### config.mk
export PLATFORM = asap7
export DESIGN_NAME = change_dispenser
export DESIGN_NICKNAME = d
export VERILOG_FILES = /design/src/rtl/vm_pkg.sv /design/src/rtl/pulse_timer.sv /design/src/rtl/change_dispenser.sv
export SDC_FILE = /design/constraint.sdc
export NUM_CORES = 1
export LEC_CHECK = 0
export ABC_CLOCK_PERIOD_IN_PS = 680
export BUFFER_PORTS_ARGS = -buffer_cell BUFx3_ASAP7_75t_R
export CAP_MARGIN = 40
export CORE_MARGIN = 2.5
export CORE_UTILIZATION = 34
export CORNER = BC
export CTS_CLUSTER_DIAMETER = 10
export DETAILED_ROUTE_END_ITERATION = 10
export GPL_TIMING_DRIVEN = 0
export HOLD_SLACK_MARGIN = 12.0
export RECOVER_POWER = 50
export SETUP_SLACK_MARGIN = 5.0
export SKIP_LAST_GASP = 1
export SLEW_MARGIN = 20
export SYNTH_ARGS = -nofsm -noshare
export SYNTH_HDL_FRONTEND = slang
export SYNTH_HIERARCHICAL = 1
export SYNTH_MINIMUM_KEEP_SIZE = 0
export SYNTH_SLANG_ARGS = --single-unit
export TNS_END_PERCENT = 5
### constraint.sdc
# times in ps, capacitances in fF
create_clock -name clock -period 680 [get_ports clock]
set_clock_uncertainty 10 [all_clocks]
set_input_delay 102 -clock clock [delete_from_list [all_inputs] [get_ports clock]]
set_output_delay 102 -clock clock [all_outputs]
set_load 1 [all_outputs]
### src/rtl/vm_pkg.sv
// Shared vending-machine definitions: change codes, coin values, dispenser states.
package vm_pkg;

  localparam logic [1:0] R0  = 2'b00;
  localparam logic [1:0] R5  = 2'b01;
  localparam logic [1:0] R10 = 2'b10;
  localparam logic [1:0] R15 = 2'b11;

  localparam int unsigned COIN5  = 5;
  localparam int unsigned COIN10 = 10;

  typedef enum logic [3:0] {
    IDLE, PROD, PLAN, EJ10, W10, EJ5, W5, DONE, FAULT
  } state_t;

  // Change owed, expressed in 5 tk units.
  function automatic logic [2:0] change_units(input logic [1:0] code);
    int unsigned tk;
    tk = 0;
    case (code)
      R0:  tk = 0;
      R5:  tk = COIN5;
      R10: tk = COIN10;
      R15: tk = COIN10 + COIN5;
      default: tk = 0;
    endcase
    return 3'(tk / COIN5);
  endfunction

endpackage

### src/rtl/pulse_timer.sv
// Loadable down-counter that stops at zero; shared by solenoid pulses and sensor waits.
module pulse_timer #(
  parameter int unsigned W = 8
) (
  input  logic         clock,
  input  logic         reset,
  input  logic         load,
  input  logic [W-1:0] value,
  output logic [W-1:0] count
);

  always_ff @(posedge clock) begin
    if (reset)
      count <= '0;
    else if (load)
      count <= value;
    else if (count != '0)
      count <= count - W'(1);
  end

endmodule

### src/rtl/change_dispenser.sv
// Fires the product solenoid, then pays change from the 10 tk and 5 tk hoppers with
// drop-sensor confirmation, inventory tracking and a sticky jam fault.
module change_dispenser
  import vm_pkg::*;
#(
  parameter int unsigned PULSE_CYC = 4,
  parameter int unsigned TIMEOUT   = 255,
  parameter int unsigned CNT_W     = 8,
  parameter int unsigned INIT5     = 20,
  parameter int unsigned INIT10    = 10
) (
  input  logic             clock,
  input  logic             reset,
  input  logic             txn_valid,
  input  logic             purchase,
  input  logic [1:0]       cash_return,
  input  logic             coin_sense,
  input  logic             refill5,
  input  logic             refill10,
  output logic             ready,
  output logic             product_eject,
  output logic             eject5,
  output logic             eject10,
  output logic [CNT_W-1:0] count5,
  output logic [CNT_W-1:0] count10,
  output logic             done,
  output logic             short_change,
  output logic             overrun,
  output logic             fault
);

  localparam int unsigned TMAX = (TIMEOUT > PULSE_CYC) ? TIMEOUT : PULSE_CYC;
  localparam int unsigned TW   = $clog2(TMAX + 1);
  localparam logic [TW-1:0] PULSE_LD = TW'(PULSE_CYC - 1);
  localparam logic [TW-1:0] WAIT_LD  = TW'(TIMEOUT - 1);

  state_t        state;
  logic [2:0]    units;
  logic [2:0]    n10_left;
  logic [2:0]    n5_left;
  logic [2:0]    plan_n10;
  logic [2:0]    plan_n5;
  logic [2:0]    plan_rem;
  logic          plan_short;
  logic          tmr_load;
  logic [TW-1:0] tmr_value;
  logic [TW-1:0] tmr_count;
  logic          dec5;
  logic          dec10;

  pulse_timer #(.W(TW)) u_timer (
    .clock (clock),
    .reset (reset),
    .load  (tmr_load),
    .value (tmr_value),
    .count (tmr_count)
  );

  assign dec5  = (state == W5)  && coin_sense;
  assign dec10 = (state == W10) && coin_sense;

  // Coin plan: prefer 10 tk coins, top up with 5 tk coins from whatever is left.
  always_comb begin
    plan_n10 = ((units >> 1) != 3'd0 && count10 != '0) ? 3'd1 : 3'd0;
    plan_rem = units - (plan_n10 << 1);
    if (count5 < CNT_W'(plan_rem))
      plan_n5 = 3'(count5);
    else
      plan_n5 = plan_rem;
    plan_short = plan_n5 < plan_rem;
  end

  // Timer reloads on every entry into a pulse or a sensor wait.
  always_comb begin
    tmr_load  = 1'b0;
    tmr_value = '0;
    case (state)
      IDLE: if (txn_valid && purchase) begin
        tmr_load  = 1'b1;
        tmr_value = PULSE_LD;
      end
      PLAN: if (plan_n10 != 3'd0 || plan_n5 != 3'd0) begin
        tmr_load  = 1'b1;
        tmr_value = PULSE_LD;
      end
      EJ10, EJ5: if (tmr_count == '0) begin
        tmr_load  = 1'b1;
        tmr_value = WAIT_LD;
      end
      W10, W5: if (coin_sense) begin
        tmr_load  = 1'b1;
        tmr_value = PULSE_LD;
      end
      default: ;
    endcase
  end

  always_ff @(posedge clock) begin
    if (reset) begin
      state         <= IDLE;
      ready         <= 1'b1;
      product_eject <= 1'b0;
      eject5        <= 1'b0;
      eject10       <= 1'b0;
      done          <= 1'b0;
      short_change  <= 1'b0;
      overrun       <= 1'b0;
      fault         <= 1'b0;
      units         <= 3'd0;
      n10_left      <= 3'd0;
      n5_left       <= 3'd0;
    end else begin
      done    <= 1'b0;
      overrun <= txn_valid && (state != IDLE);
      case (state)
        IDLE: if (txn_valid) begin
          units        <= change_units(cash_return);
          short_change <= 1'b0;
          ready        <= 1'b0;
          if (purchase) begin
            state         <= PROD;
            product_eject <= 1'b1;
          end else begin
            state <= PLAN;
          end
        end
        PROD: if (tmr_count == '0) begin
          product_eject <= 1'b0;
          state         <= PLAN;
        end
        PLAN: begin
          n10_left <= plan_n10;
          n5_left  <= plan_n5;
          if (plan_short) short_change <= 1'b1;
          if (plan_n10 != 3'd0) begin
            state   <= EJ10;
            eject10 <= 1'b1;
          end else if (plan_n5 != 3'd0) begin
            state  <= EJ5;
            eject5 <= 1'b1;
          end else begin
            state <= DONE;
            done  <= 1'b1;
          end
        end
        EJ10: if (tmr_count == '0) begin
          eject10 <= 1'b0;
          state   <= W10;
        end
        W10: if (coin_sense) begin
          n10_left <= n10_left - 3'd1;
          if (n10_left > 3'd1) begin
            state   <= EJ10;
            eject10 <= 1'b1;
          end else if (n5_left != 3'd0) begin
            state  <= EJ5;
            eject5 <= 1'b1;
          end else begin
            state <= DONE;
            done  <= 1'b1;
          end
        end else if (tmr_count == '0) begin
          state <= FAULT;
          fault <= 1'b1;
        end
        EJ5: if (tmr_count == '0) begin
          eject5 <= 1'b0;
          state  <= W5;
        end
        W5: if (coin_sense) begin
          n5_left <= n5_left - 3'd1;
          if (n5_left > 3'd1) begin
            state  <= EJ5;
            eject5 <= 1'b1;
          end else begin
            state <= DONE;
            done  <= 1'b1;
          end
        end else if (tmr_count == '0) begin
          state <= FAULT;
          fault <= 1'b1;
        end
        DONE: begin
          ready <= 1'b1;
          state <= IDLE;
        end
        FAULT: fault <= 1'b1;
        default: state <= FAULT;
      endcase
    end
  end

  // Hopper inventory: a refill and a confirmed drop in the same cycle cancel out.
  always_ff @(posedge clock) begin
    if (reset) begin
      count5  <= CNT_W'(INIT5);
      count10 <= CNT_W'(INIT10);
    end else begin
      if (refill5 && !dec5) begin
        if (count5 != '1) count5 <= count5 + CNT_W'(1);
      end else if (dec5 && !refill5 && count5 != '0) begin
        count5 <= count5 - CNT_W'(1);
      end
      if (refill10 && !dec10) begin
        if (count10 != '1) count10 <= count10 + CNT_W'(1);
      end else if (dec10 && !refill10 && count10 != '0) begin
        count10 <= count10 - CNT_W'(1);
      end
    end
  end

endmodule

==> metrics.cfg, run 1 <==
[logic_synthesis]
synth.distinct_cells=40
synthArstFlopShare_pct=0
avgSynthCellArea_um2=0.121
synthFlopType=DFFHQNx1
yosysMostFrequentCell=INVx1
synth_largest_area_cell=DFFHQNx1
synth_nets=384
yosysWarnings=33
synthTopCellsByArea=DFFHQNx1 (29%), NAND2x1 (5.6%), INVx1 (5.2%)
ys_ff_latch=44
yosysTopAreaCellShare_pct=28.6
synth_common_cells=INVx1 (53), DFFHQNx1 (44), NAND2x1 (29)
synth-seq-area-share_pct=28.6
syn_inst=371
synth_area_um2=44.9

[die]
io_pins=33
die_area_um2=272
dieHeight_um=16.5
die_width_um=16.5
fp.coreArea_um2=127
start_util_pct=35.4
num_rows=41

[pwr]
p_leak_nw=32.1
internal_power_w=0.000311
p_per_area_nw_per_um2=10500
max-vdd-ir-drop_mv=2.66
clockPowerShare_pct=10.8
seq_power_share_pct=31.9
sw_frac_of_total_pct=41.0
p_sw_w=0.000216
p_comb_share_pct=57.3

[clocking]
cts_tree=built
ctsResizeCount=0
clk_pin_slew_ps=19
ctsHoldBuffers=0
post-cts-setup-buffer-count=0
numCtsBuffers=5
clkSinkCount=44
h-tree-depth=2
clk_latency_ps=44
cts_root_buf=BUFx4
cts_buffer_depth=2

[run]
drv_cap=0

[timing]
setup_viol=0
fin_crit_sh_pct=51.9
setup_tns_ps=0
fmax_ghz=2.83
tightest_slew_ps=77.2
finalMaxSlewViolations=0
hold_viol=0
relSlewSlack_pct=75.9
fin_crit_ps=353
layout_setup_ws_ps=327
rsz0062_at_grt=no

[detailed_routing]
num_vias=3395
wirelength_um=949
drtAntennaViolNets=0
drc=0
drt-initial-drc-count=106
wire_per_inst_um=1.92
via_per_inst=6.89
firstDrtPassIters=4

[placed_design]
routabilityCongestion=0.558
dp_hpwl_um=735
port_buffers=32
preCtsSetupSlack_ps=280

[worst_setup_path]
worstPathArrival_ps=381
r2r-start=state[3]
regToRegSetupSlack_ps=327
start_kind=register
crit_fanout=10
end_kind=register
r2r_end=count10[7]
critical_path_class=register to register
reg2regPathDepth=13
worstPathRequired_ps=708

[grt]
grt_overflow=0
grt_max_degree=13
grt_pass1_vias=3056
gr-usage-all-layers_pct=4.28
grt_pass1_wl_um=1520

[hold_path]
min_to=eject5
hold_depth=1
min_path_type=register to register
hold_path.startpoint=eject5

[cells_and_area]
fillCellCount=672
nets=423
n_antenna_cell=0
layout-drive-gt1-share_pct=32.6
area_growth_syn_to_layout_pct=11.9

[status]
status=completed

==> how the worst max path moves through the flow <==
stage	from	end	slack, ps	depth (start not counted)
2_1_floorplan	coin_sense	count10[7]	312	12
3_3_place_gp	coin_sense	count10[7]	282	13
3_5_place_dp	coin_sense	count10[7]	280	13
4_1_cts	state[1]	count10[7]	331	12
5_1_grt	state[3]	count10[7]	312	13
6_report	state[3]	count10[7]	327	13
==> routing by layer <==
layer,global-route usage [%],vias to the layer above,wire (um)
M3,8.07,145,445
M7,0,-,0
M5,1.28,0,25
M4,1.70,21,79
M2,9.79,1874,399
M1,-,1355,-
M6,0,0,0
==> logic make-up after synthesis <==
logic type	synth area share [%]
buffers and inverters	9.67
XOR/XNOR	6.04
AO/OA/AOI/OAI	23.5
adder cells (fa/ha/maj)	2.11
AND/OR/NAND/NOR	30.1
flip-flops	28.6
==> power by group through the flow <==
| stage | clock network [W] | registers [W] | logic [W] |
|---|---|---|---|
| global placement | 0 | 0.000172 | 0.000307 |
| global route | 0.0000612 | 0.000170 | 0.000316 |
| CTS | 0.0000587 | 0.000169 | 0.000309 |
| floorplan | 0 | 0.000169 | 0.000266 |
| detailed placement | 0 | 0.000173 | 0.000308 |
| finish | 0.0000572 | 0.000168 | 0.000302 |
==> sequential cells by signal (all words and copies together) (netlist names) <==
register       cells
count10            8
count5             8
u_timer/count      8
state              4
n10_left           3
n5_left            3
units              2
done               1
eject10            1
eject5             1
fault              1
overrun            1
product_eject      1
ready              1
short_change       1
==> critical path, stage by stage (launching register included) <==
cell      delay [ps]
DFFHQNx1          37
BUFx2             25
NAND2x1           22
OR4x2             41
AND2x2            20
INVx1             15
FAx1              28
INVx1             17
FAx1              34
AND5x1            34
AOI21x1            9
AO221x1           19
XNOR2x1           17
AND2x4            15
==> area by class of cell <==
cell class | count | area, um^2 | share of cell area, %
multi-input cells | 253 | 27.6 | 54.9
repair buffers | 32 | 2.62 | 5.22
flip-flops and latches | 44 | 12.8 | 25.5
well taps | 82 | 2.39 | 4.76
clock buffers | 8 | 0.773 | 1.54
inverters | 54 | 2.38 | 4.73
plain buffers | 20 | 1.66 | 3.31
==> cells in the final DEF, fill, tap and decap left out, types with 2 or more instances in the layout <==
master / synthesis / final
AO32x1: 6 / 6
OA21x2: 18 / 18
OAI21x1: 9 / 9
BUFx4: 0 / 5
BUFx2: 11 / 30
AOI21x1: 11 / 11
OA31x2: 2 / 2
AND5x1: 6 / 6
AO221x1: 4 / 4
AND3x1: 26 / 26
BUFx4f: 3 / 2
AO21x1: 16 / 16
OR5x1: 6 / 6
OR3x4: 2 / 2
BUFx6f: 5 / 2
NAND2x1: 29 / 30
OR4x1: 13 / 13
AO31x2: 2 / 2
XOR2x2: 3 / 3
OR3x1: 8 / 9
XNOR2x2: 3 / 3
AND4x1: 11 / 11
NOR2x1: 12 / 12
INVx1: 53 / 53
FAx1: 4 / 4
OR4x2: 2 / 2
OAI22x1: 2 / 2
AND2x4: 3 / 2
AO22x1: 3 / 3
AND2x2: 21 / 22
BUFx3: 1 / 21
AOI211x1: 2 / 2
XNOR2x1: 10 / 10
DFFHQNx1: 44 / 44
OA211x2: 14 / 14
==> stage by stage <==
stage / hold slack, ps / utilization, % / instance area (um^2) / power (W) / cells
6_report: 29.1 / 39.7 / 50.3 / 0.000527 / 493
3_5_place_dp: 28.2 / 39.5 / 50.1 / 0.000481 / 485
3_3_place_gp: 28.3 / 39.5 / 50.1 / 0.000480 / 485
5_1_grt: 29.9 / 39.7 / 50.3 / 0.000547 / 493
2_1_floorplan: 25.1 / - / 44.9 / 0.000435 / 371
4_1_cts: 28.4 / 40.2 / 50.9 / 0.000536 / 493
No activity file was read; power rests on OpenSTA's default activity.
==> run 2: changes to the inputs <==
--- a/config.mk
+++ b/config.mk
@@ -5,7 +5,7 @@
 export SDC_FILE = /design/constraint.sdc
 export NUM_CORES = 1
 export LEC_CHECK = 0
-export ABC_CLOCK_PERIOD_IN_PS = 680
+export ABC_CLOCK_PERIOD_IN_PS = 370
 export BUFFER_PORTS_ARGS = -buffer_cell BUFx3_ASAP7_75t_R
 export CAP_MARGIN = 40
 export CORE_MARGIN = 2.5
==> constraint.sdc (replaced) <==
# times in ps, capacitances in fF
create_clock -name clock -period 370 [get_ports clock]
set_clock_uncertainty 10 [all_clocks]
set_input_delay 55.5 -clock clock [delete_from_list [all_inputs] [get_ports clock]]
set_output_delay 55.5 -clock clock [all_outputs]
set_load 1 [all_outputs]
==> metrics.cfg, run 2 (synthesis gave the netlist of run 1 again) <==
[detailed_routing]
wirelength_um=943  ; -0.63%
wl_m2_um=391  ; -2.0%
drc=0  ; unchanged
drtAntennaViolNets=0  ; unchanged
dr_wl_m4_um=87  ; +10%
drt-initial-drc-count=106  ; unchanged
topRoutingLayerUsed=M5
num_vias=3363  ; -0.94%
wl_m3_um=439  ; -1.3%
wire_per_inst_um=1.91  ; -0.83%
firstDrtPassIters=4  ; unchanged
via_per_inst=6.81  ; -1.1%

[clocking]
cts_buffer_depth=2  ; unchanged
clk_pin_slew_ps=19  ; about the same
h-tree-depth=2  ; unchanged
clk_latency_ps=44  ; about the same
cts_tree=built
post-cts-setup-buffer-count=0  ; unchanged
clkSinkCount=44  ; unchanged
numCtsBuffers=5  ; unchanged
cts_root_buf=BUFx4

[cells_and_area]
largestRegisters=count10 x8, count5 x8, u_timer/count x8
seq_area_um2=12.8  ; unchanged
final_common_cell=INVx1
nets=424  ; +0.24%
multiInputGateArea_um2=27.6  ; about the same
layout-drive-gt1-share_pct=33.0  ; +0.41 points
fillCellCount=673  ; +0.15%
area_growth_syn_to_layout_pct=12.2
n_antenna_cell=0  ; unchanged
final_cell_mix=INVx1 (53), DFFHQNx1 (44), BUFx2 (35)

[grt]
gr-usage-all-layers_pct=4.28  ; unchanged
grt_max_degree=13  ; unchanged
grt_pass1_vias=3059  ; +0.098%
grt_pass1_wl_um=1520  ; about the same
grt_overflow=0  ; unchanged

[pwr]
max-vdd-ir-drop_mv=4.90  ; +85%
p_per_area_nw_per_um2=19200  ; +83%
p_leak_nw=32.3  ; +0.53%
power_w=0.000967  ; +84%

[worst_setup_path]
regToRegSetupSlack_ps=22  ; -305 ps
start_kind=register
r2r_end=count10[7]
critical_path_class=register to register
worstPathArrival_ps=375  ; -5 ps
r2r-start=state[1]
end_kind=register
reg2regPathDepth=12  ; -1
worstPathRequired_ps=397  ; -311 ps
startpoint=state[1]
critPathCapture=count10[7]
crit_fanout=8  ; -2

[hold_path]
hold_depth=2  ; +1
min_path_type=input pin to register

[placed_design]
routabilityCongestion=0.558  ; unchanged
dp_hpwl_um=735  ; unchanged
port_buffers=32  ; unchanged

[timing]
fin_crit_sh_pct=94.2  ; +42 points
relSlewSlack_pct=76.2  ; +0.36 points
setup_tns_ps=0  ; unchanged
hold_viol=0  ; unchanged
rsz0062_at_grt=no
fmax_ghz=2.87  ; +1.3%
fin_crit_ps=348  ; -4.62 ps
setup_viol=0  ; unchanged
tightest_slew_ps=76.1  ; -1.16 ps
finalMaxSlewViolations=0  ; unchanged

[die]
io_pins=33  ; unchanged
num_rows=41  ; unchanged
start_util_pct=35.4  ; unchanged
fp.coreArea_um2=127  ; unchanged
die_area_um2=272  ; unchanged
dieHeight_um=16.5  ; unchanged
die_width_um=16.5  ; unchanged

[run]
drv_cap=0  ; unchanged

[status]
status=completed

==> run 2: cell count changes in the layout (fill, tap and decap cells not counted), sizes merged <==
| cell | delta |
|---|---|
| BUF | +1 |
==> run 2: area by class of cell <==
cell class / count / share of cell area (%)
Clock buffer: 8 / 1.53
Buffer: 20 / 3.50
Multi-Input combinational cell: 253 / 54.8
Inverter: 54 / 4.72
Tap cell: 82 / 4.75
Timing Repair Buffer: 33 / 5.21
Sequential cell: 44 / 25.5
==> run 2: per-stage QoR <==
| step | cell area, um^2 | setup slack (ps) | hold WS [ps] | util (%) | instances |
|---|---|---|---|---|---|
| global route | 50.4 | 6.42 | 17.7 | 39.8 | 494 |
| finish | 50.4 | 21.5 | 20.0 | 39.8 | 494 |
| CTS | 51.0 | 21.3 | 18.6 | 40.2 | 494 |
| floorplan | 44.9 | 42.2 | 25.1 | - | 371 |
| global placement | 50.1 | 18.3 | 28.3 | 39.5 | 485 |
| detailed placement | 50.1 | 16.2 | 28.2 | 39.5 | 485 |
==> run 2: metal layers <==
metal	global-route usage [%]	vias up
M6	0	0
M7	0	-
M4	1.70	17
M1	-	1357
M2	9.79	1835
M3	8.07	154
M5	1.28	0
==> run 2: critical path, stage by stage (launching register included) <==
cell and delay [ps]:
DFFHQNx1 53, INVx1 27, OR4x2 41, AND2x2 20, INVx1 15, FAx1 28, INVx1 17, FAx1 34
AND5x1 34, AOI21x1 9, AO221x1 19, XNOR2x1 17, AND2x4 15
==> run 2: worst min-delay path by stage <==
stage | to | startpoint | slack (ps)
floorplan | eject5 | eject5 | 25
global placement | eject5 | eject5 | 28
detailed placement | eject5 | eject5 | 28
CTS | units[1] | cash_return[1] | 19
global route | units[1] | cash_return[1] | 18
finish | units[1] | cash_return[1] | 20
==> run 2: what timing repair did <==
action                                  in CTS  in global routing
endpoints found under the setup margin       0                  0
hold buffers                                 1                  0
hold endpoints to repair                     1                  0
gates resized for setup                      0                  0
==> run 2: power breakdown <==
group	total, W	switching [W]	internal (W)
combinational	0.000554	0.000287	0.000267
clock	0.000104	0.0000584	0.0000459
sequential	0.000309	0.0000509	0.000258
total	0.000967	0.000396	0.000571
